File: src/rtl/simple_pkg.sv
// Shared definitions for the SIMPLE multi-cycle datapath control.
//   seq_state_t       : run/halt sequencer state encoding
//   SIMPLE_NUM_PHASES : phases per instruction (IR, AR/BR, DR/SZCV, MDR/RF, PC)
//   SIMPLE_MEM_PHASE  : 0-based phase index that may stall on memory
package simple_pkg;

    typedef enum logic [1:0] {
        IDLE  = 2'd0,
        RUN   = 2'd1,
        STALL = 2'd2,
        HALT  = 2'd3
    } seq_state_t;

    localparam int unsigned SIMPLE_NUM_PHASES = 5;
    localparam int unsigned SIMPLE_MEM_PHASE  = 3;

endpackage

File: src/rtl/simple_run_sequencer_if.sv
// Control bundle between the SIMPLE datapath/front panel and the run sequencer.
//   master : drives exec, step_mode, halt_req, mem_wait_req, mem_ready;
//            observes phase, running, stalled, halted, retire, inst_count
//   slave  : the sequencer, direction-reversed
interface simple_run_sequencer_if #(
    parameter int unsigned NUM_PHASES = 5,
    parameter int unsigned CNT_W      = 16
);
    logic                  exec;
    logic                  step_mode;
    logic                  halt_req;
    logic                  mem_wait_req;
    logic                  mem_ready;
    logic [NUM_PHASES-1:0] phase;
    logic                  running;
    logic                  stalled;
    logic                  halted;
    logic                  retire;
    logic [CNT_W-1:0]      inst_count;

    modport master (
        output exec, step_mode, halt_req, mem_wait_req, mem_ready,
        input  phase, running, stalled, halted, retire, inst_count
    );

    modport slave (
        input  exec, step_mode, halt_req, mem_wait_req, mem_ready,
        output phase, running, stalled, halted, retire, inst_count
    );
endinterface

File: src/rtl/simple_sync_edge.sv
// Synchronizes an asynchronous level and emits a registered one-cycle pulse on its
// rising edge. Press-to-pulse latency is SYNC_STAGES+1 cycles; a held level pulses once.
//   clk     : system clock
//   rst     : asynchronous active-high reset
//   i_async : raw asynchronous input level
//   o_pulse : one-cycle pulse on synchronized rising edge
module simple_sync_edge #(
    parameter int unsigned SYNC_STAGES = 2
) (
    input  logic clk,
    input  logic rst,
    input  logic i_async,
    output logic o_pulse
);
    logic [SYNC_STAGES-1:0] r_sync;
    logic                   r_prev;
    logic                   r_pulse;
    logic                   w_level;

    assign w_level = r_sync[SYNC_STAGES-1];

    always_ff @(posedge clk or posedge rst) begin
        if (rst) begin
            r_sync  <= '0;
            r_prev  <= 1'b0;
            r_pulse <= 1'b0;
        end else begin
            r_sync  <= {r_sync[SYNC_STAGES-2:0], i_async};
            r_prev  <= w_level;
            r_pulse <= w_level & ~r_prev;
        end
    end

    assign o_pulse = r_pulse;
endmodule

File: src/rtl/simple_run_sequencer.sv
// Run/halt controller and one-hot phase generator for the SIMPLE datapath.
//   clk, rst : system clock, asynchronous active-high reset
//   bus      : slave side of simple_run_sequencer_if
//              inputs  exec (async button), step_mode, halt_req, mem_wait_req, mem_ready
//              outputs phase (one-hot/zero), running, stalled, halted, retire, inst_count
// All outputs come straight from flops.
module simple_run_sequencer
    import simple_pkg::*;
#(
    parameter int unsigned NUM_PHASES  = SIMPLE_NUM_PHASES,
    parameter int unsigned MEM_PHASE   = SIMPLE_MEM_PHASE,
    parameter int unsigned SYNC_STAGES = 2,
    parameter int unsigned CNT_W       = 16
) (
    input logic                    clk,
    input logic                    rst,
    simple_run_sequencer_if.slave  bus
);
    localparam logic [NUM_PHASES-1:0] PHASE_FIRST = NUM_PHASES'(1);

    seq_state_t            r_state,   w_state_d;
    logic [NUM_PHASES-1:0] r_phase,   w_phase_d;
    logic                  r_stop,    w_stop_d;
    logic                  r_retire,  w_retire_d;
    logic [CNT_W-1:0]      r_cnt,     w_cnt_d;
    logic                  r_running, r_stalled, r_halted;
    logic                  w_exec_pulse;
    logic                  w_last, w_mem_stall;

    simple_sync_edge #(
        .SYNC_STAGES (SYNC_STAGES)
    ) u_sync_edge (
        .clk     (clk),
        .rst     (rst),
        .i_async (bus.exec),
        .o_pulse (w_exec_pulse)
    );

    assign w_last      = r_phase[NUM_PHASES-1];
    assign w_mem_stall = r_phase[MEM_PHASE] & bus.mem_wait_req & ~bus.mem_ready;

    // State register; status flags are decoded from the next state so they stay registered.
    always_ff @(posedge clk or posedge rst) begin
        if (rst) begin
            r_state   <= IDLE;
            r_phase   <= '0;
            r_stop    <= 1'b0;
            r_retire  <= 1'b0;
            r_cnt     <= '0;
            r_running <= 1'b0;
            r_stalled <= 1'b0;
            r_halted  <= 1'b0;
        end else begin
            r_state   <= w_state_d;
            r_phase   <= w_phase_d;
            r_stop    <= w_stop_d;
            r_retire  <= w_retire_d;
            r_cnt     <= w_cnt_d;
            r_running <= (w_state_d == RUN) || (w_state_d == STALL);
            r_stalled <= (w_state_d == STALL);
            r_halted  <= (w_state_d == HALT);
        end
    end

    // Next-state logic
    always_comb begin
        w_state_d  = r_state;
        w_phase_d  = r_phase;
        w_stop_d   = r_stop;
        w_retire_d = 1'b0;
        w_cnt_d    = r_cnt;
        unique case (r_state)
            IDLE: begin
                if (w_exec_pulse) begin
                    w_state_d = RUN;
                    w_phase_d = PHASE_FIRST;
                end
            end
            RUN: begin
                if (w_exec_pulse) w_stop_d = 1'b1;
                if (w_mem_stall) begin
                    w_state_d = STALL;
                end else if (w_last) begin
                    w_retire_d = 1'b1;
                    w_cnt_d    = r_cnt + CNT_W'(1);
                    if (bus.halt_req) begin
                        w_state_d = HALT;
                        w_phase_d = '0;
                        w_stop_d  = 1'b0;
                    end else if (r_stop || w_exec_pulse || bus.step_mode) begin
                        w_state_d = IDLE;
                        w_phase_d = '0;
                        w_stop_d  = 1'b0;
                    end else begin
                        w_phase_d = PHASE_FIRST;
                    end
                end else begin
                    w_phase_d = {r_phase[NUM_PHASES-2:0], 1'b0};
                end
            end
            STALL: begin
                if (w_exec_pulse) w_stop_d = 1'b1;
                if (bus.mem_ready) begin
                    w_state_d = RUN;
                    w_phase_d = {r_phase[NUM_PHASES-2:0], 1'b0};
                end
            end
            HALT: begin
                if (w_exec_pulse) begin
                    w_state_d = RUN;
                    w_phase_d = PHASE_FIRST;
                end
            end
            default: begin
                w_state_d = IDLE;
                w_phase_d = '0;
                w_stop_d  = 1'b0;
            end
        endcase
    end

    // Outputs
    always_comb begin
        bus.phase      = r_phase;
        bus.running    = r_running;
        bus.stalled    = r_stalled;
        bus.halted     = r_halted;
        bus.retire     = r_retire;
        bus.inst_count = r_cnt;
    end
endmodule

File: src/flat_wrapper.sv
// flat-port wrapper written by rule: the top's interface ports become plain ports
module simple_run_sequencer_flat import simple_pkg::*;
#(
    parameter int unsigned NUM_PHASES  = SIMPLE_NUM_PHASES,
    parameter int unsigned MEM_PHASE   = SIMPLE_MEM_PHASE,
    parameter int unsigned SYNC_STAGES = 2,
    parameter int unsigned CNT_W       = 16
)
  (clk, rst, bus_exec, bus_step_mode, bus_halt_req, bus_mem_wait_req, bus_mem_ready, bus_phase, bus_running, bus_stalled, bus_halted, bus_retire, bus_inst_count);
  simple_run_sequencer_if #(.NUM_PHASES(NUM_PHASES), .CNT_W(CNT_W)) bus_i ();
  input logic clk;
  input logic rst;
  input wire logic [$bits(bus_i.exec)-1:0] bus_exec;
  input wire logic [$bits(bus_i.step_mode)-1:0] bus_step_mode;
  input wire logic [$bits(bus_i.halt_req)-1:0] bus_halt_req;
  input wire logic [$bits(bus_i.mem_wait_req)-1:0] bus_mem_wait_req;
  input wire logic [$bits(bus_i.mem_ready)-1:0] bus_mem_ready;
  output wire logic [$bits(bus_i.phase)-1:0] bus_phase;
  output wire logic [$bits(bus_i.running)-1:0] bus_running;
  output wire logic [$bits(bus_i.stalled)-1:0] bus_stalled;
  output wire logic [$bits(bus_i.halted)-1:0] bus_halted;
  output wire logic [$bits(bus_i.retire)-1:0] bus_retire;
  output wire logic [$bits(bus_i.inst_count)-1:0] bus_inst_count;
  assign bus_i.exec = bus_exec;
  assign bus_i.step_mode = bus_step_mode;
  assign bus_i.halt_req = bus_halt_req;
  assign bus_i.mem_wait_req = bus_mem_wait_req;
  assign bus_i.mem_ready = bus_mem_ready;
  assign bus_phase = bus_i.phase;
  assign bus_running = bus_i.running;
  assign bus_stalled = bus_i.stalled;
  assign bus_halted = bus_i.halted;
  assign bus_retire = bus_i.retire;
  assign bus_inst_count = bus_i.inst_count;
  simple_run_sequencer #(.NUM_PHASES(NUM_PHASES), .MEM_PHASE(MEM_PHASE), .SYNC_STAGES(SYNC_STAGES), .CNT_W(CNT_W)) u_core (.clk(clk), .rst(rst), .bus(bus_i));
endmodule
File: config.mk
export PLATFORM = asap7
export DESIGN_NAME = simple_run_sequencer_flat
export DESIGN_NICKNAME = d
export VERILOG_FILES = /design/src/rtl/simple_pkg.sv /design/src/rtl/simple_run_sequencer_if.sv /design/src/rtl/simple_sync_edge.sv /design/src/rtl/simple_run_sequencer.sv /design/src/flat_wrapper.sv
export SDC_FILE = /design/constraint.sdc
export NUM_CORES = 1
export LEC_CHECK = 0
export CAP_MARGIN = 5
export CORE_ASPECT_RATIO = 0.75
export CORE_UTILIZATION = 40
export CORNER = TC
export CTS_BUF_LIST = BUFx8_ASAP7_75t_R
export CTS_CLUSTER_SIZE = 14
export DETAILED_ROUTE_END_ITERATION = 8
export DONT_BUFFER_PORTS = 1
export MAX_ROUTING_LAYER = M5
export SLEW_MARGIN = 40
export SYNTH_ARGS = -nofsm -noshare
export SYNTH_HDL_FRONTEND = slang
export SYNTH_HIERARCHICAL = 1
export SYNTH_MINIMUM_KEEP_SIZE = 0
export SYNTH_SLANG_ARGS = --single-unit
export TNS_END_PERCENT = 20
File: constraint.sdc
# times in ps, capacitances in fF
create_clock -name clk -period 295 [get_ports clk]
set_clock_uncertainty 15 [all_clocks]
set_input_delay 29.5 -clock clk [delete_from_list [all_inputs] [get_ports clk]]
set_output_delay 29.5 -clock clk [all_outputs]
set_load 1 [all_outputs]
File: asap7_excerpts/config.mk
# From asap7/config.mk (excerpt)
# The design's config.mk overrides what is set with ?=.
export DONT_USE_CELLS          = *x1p*_ASAP7* *xp*_ASAP7*
export DONT_USE_CELLS          += SDF* ICG*
export PLACE_DENSITY ?= 0.60
export MIN_ROUTING_LAYER       ?= M2
export MIN_CLK_ROUTING_LAYER   ?= M4
export MAX_ROUTING_LAYER       ?= M7
File: asap7_excerpts/tech.lef
# From asap7/lef/asap7_tech_1x_201209.lef (excerpt)
LAYER M2
  TYPE ROUTING ;
  DIRECTION HORIZONTAL ;
  WIDTH 0.018 ;
  PITCH 0.045 0.036 ;
END M2
LAYER M3
  TYPE ROUTING ;
  DIRECTION VERTICAL ;
  PITCH 0.036 ;
  WIDTH 0.018 ;
END M3
LAYER M4
  TYPE ROUTING ;
  DIRECTION HORIZONTAL ;
  PITCH 0.048 ;
  WIDTH 0.024 ;
END M4
LAYER M5
  TYPE ROUTING ;
  DIRECTION VERTICAL ;
  PITCH 0.048 ;
  WIDTH 0.024 ;
END M5
LAYER M6
  TYPE ROUTING ;
  DIRECTION HORIZONTAL ;
  PITCH 0.064 ;
  WIDTH 0.032 ;
END M6
LAYER M7
  TYPE ROUTING ;
  DIRECTION VERTICAL ;
  PITCH 0.064 ;
  WIDTH 0.032 ;
  TYPE ROUTING ;
  DIRECTION VERTICAL ;
END M7
# From asap7/lef/asap7sc7p5t_28_R_1x_220121a.lef (excerpt)
SITE asap7sc7p5t
  CLASS CORE ;
  SIZE 0.054 BY 0.270 ;
END asap7sc7p5t
File: asap7_excerpts/setRC.tcl
# From asap7/setRC.tcl (excerpt)
# kohm/um and fF/um, for estimates until the routed wires are extracted.
set_layer_rc -layer M2 -resistance 4.62311E-02 -capacitance 1.84542E-01
set_layer_rc -layer M3 -resistance 3.63251E-02 -capacitance 1.53955E-01
set_layer_rc -layer M4 -resistance 2.03083E-02 -capacitance 1.89434E-01
set_layer_rc -layer M5 -resistance 1.93005E-02 -capacitance 1.71593E-01
set_layer_rc -layer M6 -resistance 1.18619E-02 -capacitance 1.76146E-01
set_layer_rc -layer M7 -resistance 1.25311E-02 -capacitance 1.47030E-01
set_wire_rc -signal -resistance 3.23151E-02 -capacitance 1.73323E-01
set_wire_rc -clock -resistance 5.13971E-02 -capacitance 1.44549E-01
File: asap7_excerpts/cells.lib
/* Excerpt of the cell library that the flow read, with its values unchanged. Cells: for some kinds
   of gate, the type with the most total area after synthesis of the first run. It also covers part
   of the worst setup path after synthesis of the first run. Some of that path's arcs have their
   delay table, in full. Of an arc's conditions, only those that set its delay on the path are kept.
   All files have the units and conditions of the first. Other cells, attributes and tables are
   omitted. */
/* asap7/lib/NLDM/asap7sc7p5t_INVBUF_RVT_TT_nldm_220122.lib.gz */
library (asap7sc7p5t_INVBUF_RVT_TT_nldm_211120) {
  delay_model : table_lookup;
  capacitive_load_unit (1,ff);
  leakage_power_unit : "1pW";
  time_unit : "1ps";
  voltage_unit : "1V";
  nom_temperature : 25;
  nom_voltage : 0.7;
  operating_conditions (PVT_0P7V_25C) {
    process : 1;
    temperature : 25;
    voltage : 0.7;
  }
  cell (INVx1_ASAP7_75t_R) {
    area : 0.04374;
    leakage_power () {
      value : 51.1588;
    }
    pin (Y) {
      direction : output;
      function : "!A";
    }
    pin (A) {
      direction : input;
      capacitance : 0.619928;
    }
  }
}
/* asap7/lib/NLDM/asap7sc7p5t_SEQ_RVT_TT_nldm_220123.lib */
library (asap7sc7p5t_SEQ_RVT_TT_nldm_220123) {
  lu_table_template (delay_template_7x7) {
    variable_1 : input_net_transition;
    variable_2 : total_output_net_capacitance;
  }
  cell (DFFASRHQNx1_ASAP7_75t_R) {
    area : 0.37908;
    leakage_power () {
      value : 288.555;
    }
    pin (QN) {
      direction : output;
      function : "IQN";
      timing () {
        related_pin : "CLK";
        timing_sense : non_unate;
        timing_type : rising_edge;
        cell_fall (delay_template_7x7) {
          index_1 ("5, 10, 20, 40, 80, 160, 320");
          index_2 ("0.72, 1.44, 2.88, 5.76, 11.52, 23.04, 46.08");
          values ( \
            "52.3163, 58.133, 67.2161, 80.6453, 102.26, 141.037, 216.121", \
            "54.0278, 59.8579, 68.9454, 82.3745, 103.994, 142.767, 217.848", \
            "57.3852, 63.2169, 72.3062, 85.7377, 107.359, 146.133, 221.215", \
            "63.0432, 68.8819, 77.9739, 91.4094, 113.046, 151.79, 226.828", \
            "71.2421, 77.1001, 86.1947, 99.6339, 121.274, 160.028, 235.072", \
            "82.509, 88.3227, 97.4044, 110.844, 132.466, 171.227, 246.26", \
            "97.6352, 103.419, 112.47, 125.896, 147.549, 186.348, 261.403" \
          );
        }
      }
    }
    pin (CLK) {
      direction : input;
      capacitance : 0.462899;
    }
    pin (D) {
      direction : input;
      capacitance : 0.561679;
    }
    pin (RESETN) {
      direction : input;
      capacitance : 0.73979;
    }
    pin (SETN) {
      direction : input;
      capacitance : 1.07945;
    }
    ff (IQN,IQNN) {
      clear : "!SETN";
      clocked_on : "CLK";
      next_state : "!D";
      preset : "!RESETN";
    }
  }
}
/* asap7/lib/NLDM/asap7sc7p5t_SIMPLE_RVT_TT_nldm_211120.lib.gz */
library (asap7sc7p5t_SIMPLE_RVT_TT_nldm_211120) {
  lu_table_template (delay_template_7x7_x1) {
    variable_1 : input_net_transition;
    variable_2 : total_output_net_capacitance;
  }
  cell (OR3x1_ASAP7_75t_R) {
    area : 0.08748;
    leakage_power () {
      value : 98.7865;
    }
    pin (Y) {
      direction : output;
      function : "(A) + (B) + (C)";
    }
    pin (A) {
      direction : input;
      capacitance : 0.591509;
    }
    pin (B) {
      direction : input;
      capacitance : 0.553062;
    }
    pin (C) {
      direction : input;
      capacitance : 0.553348;
    }
  }
  cell (OR3x2_ASAP7_75t_R) {
    area : 0.10206;
    pin (Y) {
      direction : output;
      function : "(A) + (B) + (C)";
      timing () {
        related_pin : "C";
        timing_sense : positive_unate;
        timing_type : combinational;
        cell_fall (delay_template_7x7_x1) {
          index_1 ("5, 10, 20, 40, 80, 160, 320");
          index_2 ("1.44, 2.88, 5.76, 11.52, 23.04, 46.08, 92.16");
          values ( \
            "35.0402, 39.1877, 45.799, 56.8547, 76.6244, 114.465, 189.48", \
            "36.1763, 40.3225, 46.9183, 57.9874, 77.7488, 115.599, 190.615", \
            "38.1917, 42.3487, 48.9779, 60.0371, 79.8043, 117.647, 192.675", \
            "42.0813, 46.2295, 52.843, 63.8436, 83.6166, 121.312, 196.322", \
            "48.1552, 52.4161, 59.243, 70.4861, 90.3417, 128.208, 203.253", \
            "57.3211, 61.8759, 69.0057, 80.5717, 100.905, 138.785, 213.782", \
            "71.7453, 76.6106, 84.2146, 96.2526, 116.785, 155.01, 230.372" \
          );
        }
      }
    }
    pin (A) {
      direction : input;
      capacitance : 0.59146;
    }
    pin (B) {
      direction : input;
      capacitance : 0.551112;
    }
    pin (C) {
      direction : input;
      capacitance : 0.58047;
    }
  }
  cell (XNOR2x1_ASAP7_75t_R) {
    area : 0.17496;
    pin (Y) {
      direction : output;
      function : "(A * B) + (!A * !B)";
      timing () {
        related_pin : "B";
        timing_sense : negative_unate;
        timing_type : combinational;
        when : "!A";
        cell_rise (delay_template_7x7_x1) {
          index_1 ("5, 10, 20, 40, 80, 160, 320");
          index_2 ("0.72, 1.44, 2.88, 5.76, 11.52, 23.04, 46.08");
          values ( \
            "10.1242, 13.0372, 18.7106, 29.9087, 52.2029, 96.7051, 185.629", \
            "11.5028, 14.4283, 20.1253, 31.3396, 53.6465, 98.1679, 187.09", \
            "13.9732, 17.0987, 22.7931, 34.0636, 56.2864, 100.843, 189.782", \
            "17.5456, 21.2578, 27.8276, 39.3566, 61.7714, 106.308, 195.071", \
            "22.6463, 27.2954, 35.4204, 49.0913, 72.5696, 117.026, 205.935", \
            "29.7782, 35.7739, 46.3517, 62.8965, 91.4017, 138.868, 228.032", \
            "40.2889, 48.3615, 61.8133, 83.3648, 118.986, 176.064, 270.828" \
          );
        }
      }
    }
    pin (A) {
      direction : input;
      capacitance : 1.51956;
    }
    pin (B) {
      direction : input;
      capacitance : 1.51635;
    }
  }
  cell (XNOR2x2_ASAP7_75t_R) {
    area : 0.16038;
    leakage_power () {
      value : 236.537;
    }
    pin (Y) {
      direction : output;
      function : "(A * B) + (!A * !B)";
    }
    pin (A) {
      direction : input;
      capacitance : 0.972655;
    }
    pin (B) {
      direction : input;
      capacitance : 0.940348;
    }
  }
}
# Word-level counts from Yosys, hierarchy flattened
# Cells that the tools add are included.
# totals
regBits,32
latchBits,0
ram_bits,0
mem_bits_ro,0
inputBits,7
output_inout_bits,25
mem_count,0
# op_classes
n_addsub,1
mul,0
div_mod_pow,0
n_lt_le_gt_ge,0
n_eq_ne,9
shift,0
n_mux,23
bitwise_logic,6
reduce_logical,8
# ops
operator,count
$mux W5,5
$add A16 B1 Y16 const B,1
$pmux W5 S3,1
$mux W2,6
$mux W1,9
$eq A2 B2 Y1 const B,4
$pmux W2 S3,1
$reduce_and A3 Y1,2
$eq A2 B1 Y1 const B,2
$ne A2 B2 Y1 const B,2
$and A1 B1 Y1,3
$logic_or A1 B1 Y1,3
$not A1 Y1,3
$logic_not A2 Y1,1
$ne A2 B1 Y1 const B,1
$pmux W1 S2,1
$reduce_bool A2 Y1,1
$reduce_or A2 Y1,1

# Logic depth before layout (Yosys ltp)
# Gate-level depths: netlist of the first run.
# logic_depth
word_depth,9
depth_mapped,7
ltp_nobuf,6

# Hierarchy
# The synthesis of the first run kept the hierarchy.
# modules_own_cells
module,instances,cells_per_inst,area_each_um2
simple_run_sequencer,1,141,20.456
simple_sync_edge,1,10,1.925

# Worst setup path after synthesis of the first run
# Ideal clock, no wire load.
# synth_timing
kind,register to register
start,"register u_core.r_cnt[5], in the netlist u_core/bus.inst_count[5]"
end,"register u_core.r_cnt[15], in the netlist u_core/bus.inst_count[15]"
t_arrival_ps,251.4
required_ps,255.4
path_slack_ps,4.0
stages_incl_launch_ff,6
period_less_slack_ps,291.0
cell_sequence,DFFASRHQNx1 -> OR3x1 -> OR4x1 -> OR3x2 -> OR4x1 -> XNOR2x1
# synth_via
elab_chain_cells,1
# synth_rtl
element,line_no,source
start: declaration,simple_run_sequencer.sv:25,"logic [CNT_W-1:0] r_cnt, w_cnt_d;"
start signal: assignment,simple_run_sequencer.sv:58,r_cnt <= w_cnt_d;
$add A16 B1 Y16,simple_run_sequencer.sv:85,w_cnt_d = r_cnt + CNT_W'(1);
# Every way passes these cells.
# A chain may end at the register's enable or synchronous reset.

# Final worst setup path of the first run
# layout_timing
start,"register u_core.r_cnt[2], in the netlist u_core/bus.inst_count[2]"
end,"register u_core.r_cnt[15], in the netlist u_core/bus.inst_count[15]"
# The elaborated chain is that of the path after synthesis.

# The excerpt's cells in the synthesized netlist of the first run
# synth_cells_by_type
cell,count,total_area_um2
DFFASRHQNx1,32,12.131
INVx1,37,1.618
XNOR2x2,8,1.283
OR3x1,11,0.962
XNOR2x1,4,0.700
OR3x2,1,0.102
other types (19),58,5.584
total,151,22.380

# Worst setup path after synthesis of the first run, arc by arc
# Ideal clock, no wire load.
# synth_path_start
kind,register to register
launch_clk_at_ps,0.0
# synth_arcs
cell,pins,edges,input_transition_ps,fanout,load_fF,cell_delay_ps,t_out_ps
DFFASRHQNx1,CLK->QN,rise->fall,0.0,4,2.98,65.9,65.9
OR3x1,B->Y,fall->fall,38.8,4,2.62,43.7,109.6
OR4x1,C->Y,fall->fall,24.9,1,0.58,39.2,148.8
OR3x2,C->Y,fall->fall,13.4,6,4.54,44.8,193.6
OR4x1,C->Y,fall->fall,25.2,1,1.52,44.5,238.1
XNOR2x1,B->Y,fall->rise,19.9,1,0.56,13.3,251.4
# synth_path_end
t_arrival_ps,251.4
required_ps,255.4
path_slack_ps,4.0

==> summary.txt, run 1 <==
Logic synthesis
  – Syn Inst Count: 151
  – Syn Area/Cell: 0.148 um^2
  – Largest cells by area after synthesis: DFFASRHQNx1, INVx1, XNOR2x2
  – Seq cells post-synth: 32
  – Yosys top cell by area: DFFASRHQNx1
  – Ys Warns: 34
  – Synthesized cell area: 22.4 um^2
  – Post-synthesis sequential area ratio: 0.542
  – Synth cell types: 25
  – Yosys top cell area share: 0.542

Route
  – Wirelength, routed: 365 um
  – Drt wl/cell: 1.45 um
  – Vias per cell: 5.73
  – Routed vias: 1437
  – Detail Route Antenna Nets: 0
  – Drt drc: 0
  – TritonRoute pass-1 iters: 3
  – Initial DRC count: 28

Global routing
  – Total Routing Usage GR: 0.0713
  – Via count of the first global-routing pass: 1393
  – Pin count of the biggest net entering global routing: 17
  – First-pass GRT wire length: 618 um
  – Total grt overflow: 0

Floorplanning
  – IO Count: 32
  – Die W: 10.6 um
  – Site row count: 23
  – Die area: 90.2 um^2
  – Initial core utilization: 0.420
  – Die height: 8.48 um
  – Core area: 53.3 um^2

Layout
  – Fin cells: 251
  – Most common cell after layout, fill and taps aside: INVx1
  – Final Util: 0.516
  – Commonest cells after routing, fill and taps aside: INVx1, DFFASRHQNx1, TIEHIx1, OR3x1, BUFx3
  – Proportion of layout cells with a drive suffix above 1: 0.254
  – Nets: 211
  – Ant. Diodes: 0
  – Area Growth Syn to Fin: 22.9%

STA
  – Final Setup Violations: 0
  – Max Slew Vio Count: 0
  – Fin Setup TNS: 0 ps
  – Crit path time final: 290 ps
  – Crit share post-route: 0.983
  – Final hold violation count: 0
  – Worst slew pin tran: 110 ps
  – Slew HR: 0.655
  – Fmax achieved: 3.45 GHz
  – RSZ-0062 raised after global routing: false

Setup path
  – Classification of the worst setup path: reg -> reg
  – Critical path arrival: 303 ps
  – Critical path cell sequence: OR4x1 > OR4x1 > OR3x2 > OR4x1 > XNOR2x1
  – Critical path buffer and inverter count: 0
  – Delay-heaviest family, CP: simple AND/OR/NAND/NOR gates
  – Slowest-stage cell, CP: DFFASRHQNx1
  – Crit end category: flip-flop
  – Critical path's largest stage delay: 70 ps
  – CP dominant cell by count: OR4x1
  – Critical path required time: 308 ps
  – Setup crit start kind: flip-flop
  – CP Max Fanout: 6

Placed design
  – Cell Count Post-Placement: 236
  – Global placement routability congestion: 0.583
  – Port-buffer cells: 0
  – Hpwl dp: 292 um

Hold path
  – Worst hold path type: in -> reg

Clock network
  – Num CTS Buffers: 5
  – Worst-Skew Late Latency: 46 ps
  – Clock net sink count: 32
  – CTS clk-pin slew, worst paths: 13 ps
  – Clock buffer depth: 2
  – Clk root buf: BUFx8
  – CTS tree: done
  – Gates resized, CTS repair: 0
  – H-tree depth: 2

Power and ir drop
  – VDD IR max: 6.97 mV
  – PD cells: 20500 mW/mm^2
  – Leakage: 18.1 nW
  – Final Power: 564 uW

Outcome
  – Status: finished, final reports clean

Run
  – Max cap viols: 0
-- final cells by class --
cell class                 count  area [um^2]
clock buffer                   6         1.05
clock inverter                 2       0.0875
fill                         263         25.8
inverter                      40         1.82
multi-input combinational     75         8.19
sequential                    32         12.1
tap                           46         1.34
tie                           32         1.40
timing repair buffer          18         1.47
-- flip-flops by register name, indices dropped and copies added, names as in the netlist --
register,flops
u_core/bus.phase,5
u_core/u_sync_edge/o_pulse,1
u_core/bus.halted,1
u_core/u_sync_edge/r_prev,1
u_core/r_stop,1
u_core/r_state,2
u_core/bus.running,1
u_core/bus.retire,1
u_core/bus.inst_count,16
u_core/bus.stalled,1
u_core/u_sync_edge/r_sync,2
-- cell usage after synthesis --
cell type    number
XNOR2x2           8
OR3x2             1
XOR2x2            1
NOR2x1            1
OA21x2            2
AND3x1            6
INVx1            37
TIEHIx1           2
NAND2x1           3
OAI21x1           5
OR3x1            11
OR4x1             8
AND2x4            1
OR2x2             3
AO21x1            7
OA211x2           1
BUFx2             2
INVx2             2
AO33x2            1
AND2x2            6
OR4x2             1
XNOR2x1           4
DFFASRHQNx1      32
AOI21x1           5
INVx4             1
-- tightest hold or removal path: stages --
cell,delay (ps)
OR4x1,12
AND3x1,24
AOI21x1,9
-- stage by stage --
step / hold WS, ps / setup WS (ps) / cell area (um^2)
2_1_floorplan: 1.95 / 3.99 / 23.7
3_3_place_gp: 3.08 / 8.80 / 25.9
3_5_place_dp: 3.62 / 5.31 / 25.9
4_1_cts: 0.133 / 7.65 / 27.5
5_1_grt: 1.03 / 2.18 / 27.5
6_report: 0.500 / 5.04 / 27.5
-- worst paths after layout --
kind,startpoint,endpoint,slack [ps],depth (start not counted)
min in group asynchronous,rst,u_core/u_sync_edge/r_sync[1],2,4
worst max-delay path,u_core/bus.inst_count[2],u_core/bus.inst_count[15],5,5
worst min register to register,u_core/u_sync_edge/r_sync[0],u_core/u_sync_edge/r_sync[1],33,1
worst min-delay path,bus_halt_req,u_core/bus.phase[0],0.5,3
worst max register to register,u_core/bus.inst_count[2],u_core/bus.inst_count[15],5,5
max in group asynchronous,rst,u_core/bus.stalled,174,4
-- metal layers --
| layer | up-vias | GRT usage | wire, um |
|---|---|---|---|
| M1 | 538 | - | - |
| M2 | 778 | 0.118 | 139 |
| M3 | 97 | 0.104 | 171 |
| M4 | 24 | 0.0267 | 34 |
| M5 | 0 | 0.0215 | 19 |
| M6 | 0 | - | 0 |
| M7 | - | - | 0 |
-- logic make-up (layout without fill, tap and decap cells) --
| family | Yosys count | count (layout) | share of synthesized area |
|---|---|---|---|
| compound gates | 21 | 21 | 0.100 |
| xor+xnor | 13 | 13 | 0.0958 |
| buf+inv | 42 | 66 | 0.0879 |
| flops | 32 | 32 | 0.542 |
| other cells | 2 | 32 | 0.00391 |
| simple gates | 41 | 41 | 0.170 |
-- what timing repair did --
| item | CTS | global route |
|---|---|---|
| hold endpoints to repair | 18 | 0 |
| hold buffers | 7 | 0 |
| setup buffers | 0 | 0 |
-- where the power goes --
| part | switching (mW) | internal, mW |
|---|---|---|
| Combinational | 0.127 | 0.121 |
| Clock | 0.0420 | 0.0699 |
| Sequential | 0.0272 | 0.177 |
(Power assumes the default switching activity.)
==> run 2, diff against run 1 <==
--- a/config.mk
+++ b/config.mk
@@ -14,6 +14,7 @@
 export DETAILED_ROUTE_END_ITERATION = 8
 export DONT_BUFFER_PORTS = 1
 export MAX_ROUTING_LAYER = M5
+export REMOVE_ABC_BUFFERS = 1
 export SLEW_MARGIN = 40
 export SYNTH_ARGS = -nofsm -noshare
 export SYNTH_HDL_FRONTEND = slang
==> summary.txt, run 2 (same netlist as run 1, synthesis figures left out) <==
STA
  – Fin Setup TNS: 0 ps
  – Crit share post-route: 0.948
  – Slew HR: 0.566
  – Fmax achieved: 3.58 GHz
  – Final hold violation count: 0
  – Final Setup Violations: 0
  – Hold_ws: 0.771 ps
  – Crit path time final: 280 ps
  – Max Slew Vio Count: 0
  – RSZ-0062 raised after global routing: false
  – Worst slew pin tran: 139 ps

Placed design
  – Cell Count Post-Placement: 239
  – Port-buffer cells: 0
  – Global placement routability congestion: 0.545
  – Hpwl dp: 301 um

Layout
  – Max FFs per register: 16
  – Area Growth Syn to Fin: 25.1%
  – Proportion of layout cells with a drive suffix above 1: 0.278
  – Nets: 215
  – Ant. Diodes: 0
  – Commonest cells after routing, fill and taps aside: INVx1, DFFASRHQNx1, TIEHIx1, BUFx3, OR3x1
  – Fin cells: 255
  – Most common cell after layout, fill and taps aside: INVx1

Floorplanning
  – Die area: 90.2 um^2
  – Site row count: 23
  – Initial core utilization: 0.420
  – Die height: 8.48 um
  – Die W: 10.6 um
  – IO Count: 32
  – Core area: 53.3 um^2

Setup path
  – Critical path required time: 309 ps
  – Critical path buffer and inverter count: 1
  – Setup crit end: u_core/bus.inst_count[8]
  – Slowest-stage cell, CP: DFFASRHQNx1
  – Critical path arrival: 294 ps
  – Levels on crit path: 5
  – CP Max Fanout: 5
  – Critical path startpoint: u_core/bus.inst_count[2]
  – Reg2reg path depth: 5
  – FF-to-FF Start: u_core/bus.inst_count[2]
  – R2R Path End: u_core/bus.inst_count[8]
  – Critical path's largest stage delay: 62 ps
  – Critical path cell sequence: BUFx3 > OR4x1 > OR4x1 > OR3x1 > XNOR2x2
  – Delay-heaviest family, CP: simple AND/OR/NAND/NOR gates
  – Crit end category: flip-flop
  – Classification of the worst setup path: reg -> reg
  – CP dominant cell by count: OR4x1
  – R2R Setup Slk: 15 ps
  – Setup crit start kind: flip-flop

Route
  – TritonRoute pass-1 iters: 4
  – Vias per cell: 5.57
  – Drt wl/cell: 1.46 um
  – Initial DRC count: 16
  – Drt drc: 0
  – Detail Route Antenna Nets: 0
  – Routed vias: 1421
  – Wirelength, routed: 373 um

Power and ir drop
  – Leakage: 18.8 nW
  – PD cells: 20800 mW/mm^2
  – Final Power: 584 uW
  – VDD IR max: 6.26 mV

Hold path
  – Worst hold path type: in -> async

Global routing
  – Via count of the first global-routing pass: 1378
  – Total Routing Usage GR: 0.0700
  – First-pass GRT wire length: 608 um
  – Pin count of the biggest net entering global routing: 17
  – Total grt overflow: 0

Clock network
  – Clock buffer depth: 2
  – Clock net sink count: 32
  – CTS clk-pin slew, worst paths: 15 ps
  – Num CTS Buffers: 5
  – H-tree depth: 2
  – Worst-Skew Late Latency: 46 ps
  – Setup bufs post-CTS: 0
  – Clk root buf: BUFx8
  – CTS tree: done

Run
  – Max cap viols: 0

Outcome
  – Status: finished, final reports clean
run 2: changes by cell type in the layout (fill, tap and decap cells not counted), sizes merged:
cell | before | now
INV | 42 | 41
BUF | 24 | 29
run 2: routing by layer:
metal	vias to the layer above	wire length, um	GRT usage
M2	778	143	0.111
M5	0	16	0.0162
M1	544	-	-
M4	23	31	0.0258
M6	0	0	-
M7	-	0	-
M3	76	180	0.110
run 2: what timing repair did:
action / CTS / global route
gates resized for setup: 0 / 0
endpoints found under the hold margin: 22 / 0
hold buffers: 8 / 0
run 2: area by class of cell:
class                   count  area, um^2
clock buffers               7        1.22
clock inverters             1      0.0729
fillers                   277        25.3
inverters                  40        1.82
multi-input cells          75        8.19
flip-flops and latches     32        12.1
well taps                  46        1.34
tie cells                  32        1.40
repair buffers             22        1.81
run 2: stage by stage:
step | instance area [um^2] | utilization | setup WS (ps)
global placement | 26.1 | 0.490 | 13.6
detailed placement | 26.1 | 0.490 | 11.7
floorplan | 23.5 | - | 3.99
CTS | 28.0 | 0.525 | 14.5
global route | 28.0 | 0.525 | 8.93
finish | 28.0 | 0.525 | 15.4
run 2: report_power, final:
group | leakage (nW) | switching [mW] | internal, mW
registers | 5.71 | 0.0252 | 0.177
clock network | 1.75 | 0.0451 | 0.0814
logic | 11.4 | 0.129 | 0.126
run 2: worst min path at each step:
stage                                    to  slack [ps]  cells past startpoint
3_5_place_dp   u_core/u_sync_edge/r_sync[1]           4                      1
4_1_cts           u_core/u_sync_edge/r_prev         0.5                      4
2_1_floorplan    u_core/u_sync_edge/o_pulse           2                      1
5_1_grt        u_core/u_sync_edge/r_sync[1]           1                      4
3_3_place_gp   u_core/u_sync_edge/r_sync[0]           3                      1
6_report       u_core/u_sync_edge/r_sync[0]         0.8                      4
run 2: worst min-delay path, cell delays in order:
cell   delay, ps
BUFx2         15
BUFx2         18
INVx1          7
BUFx2         21
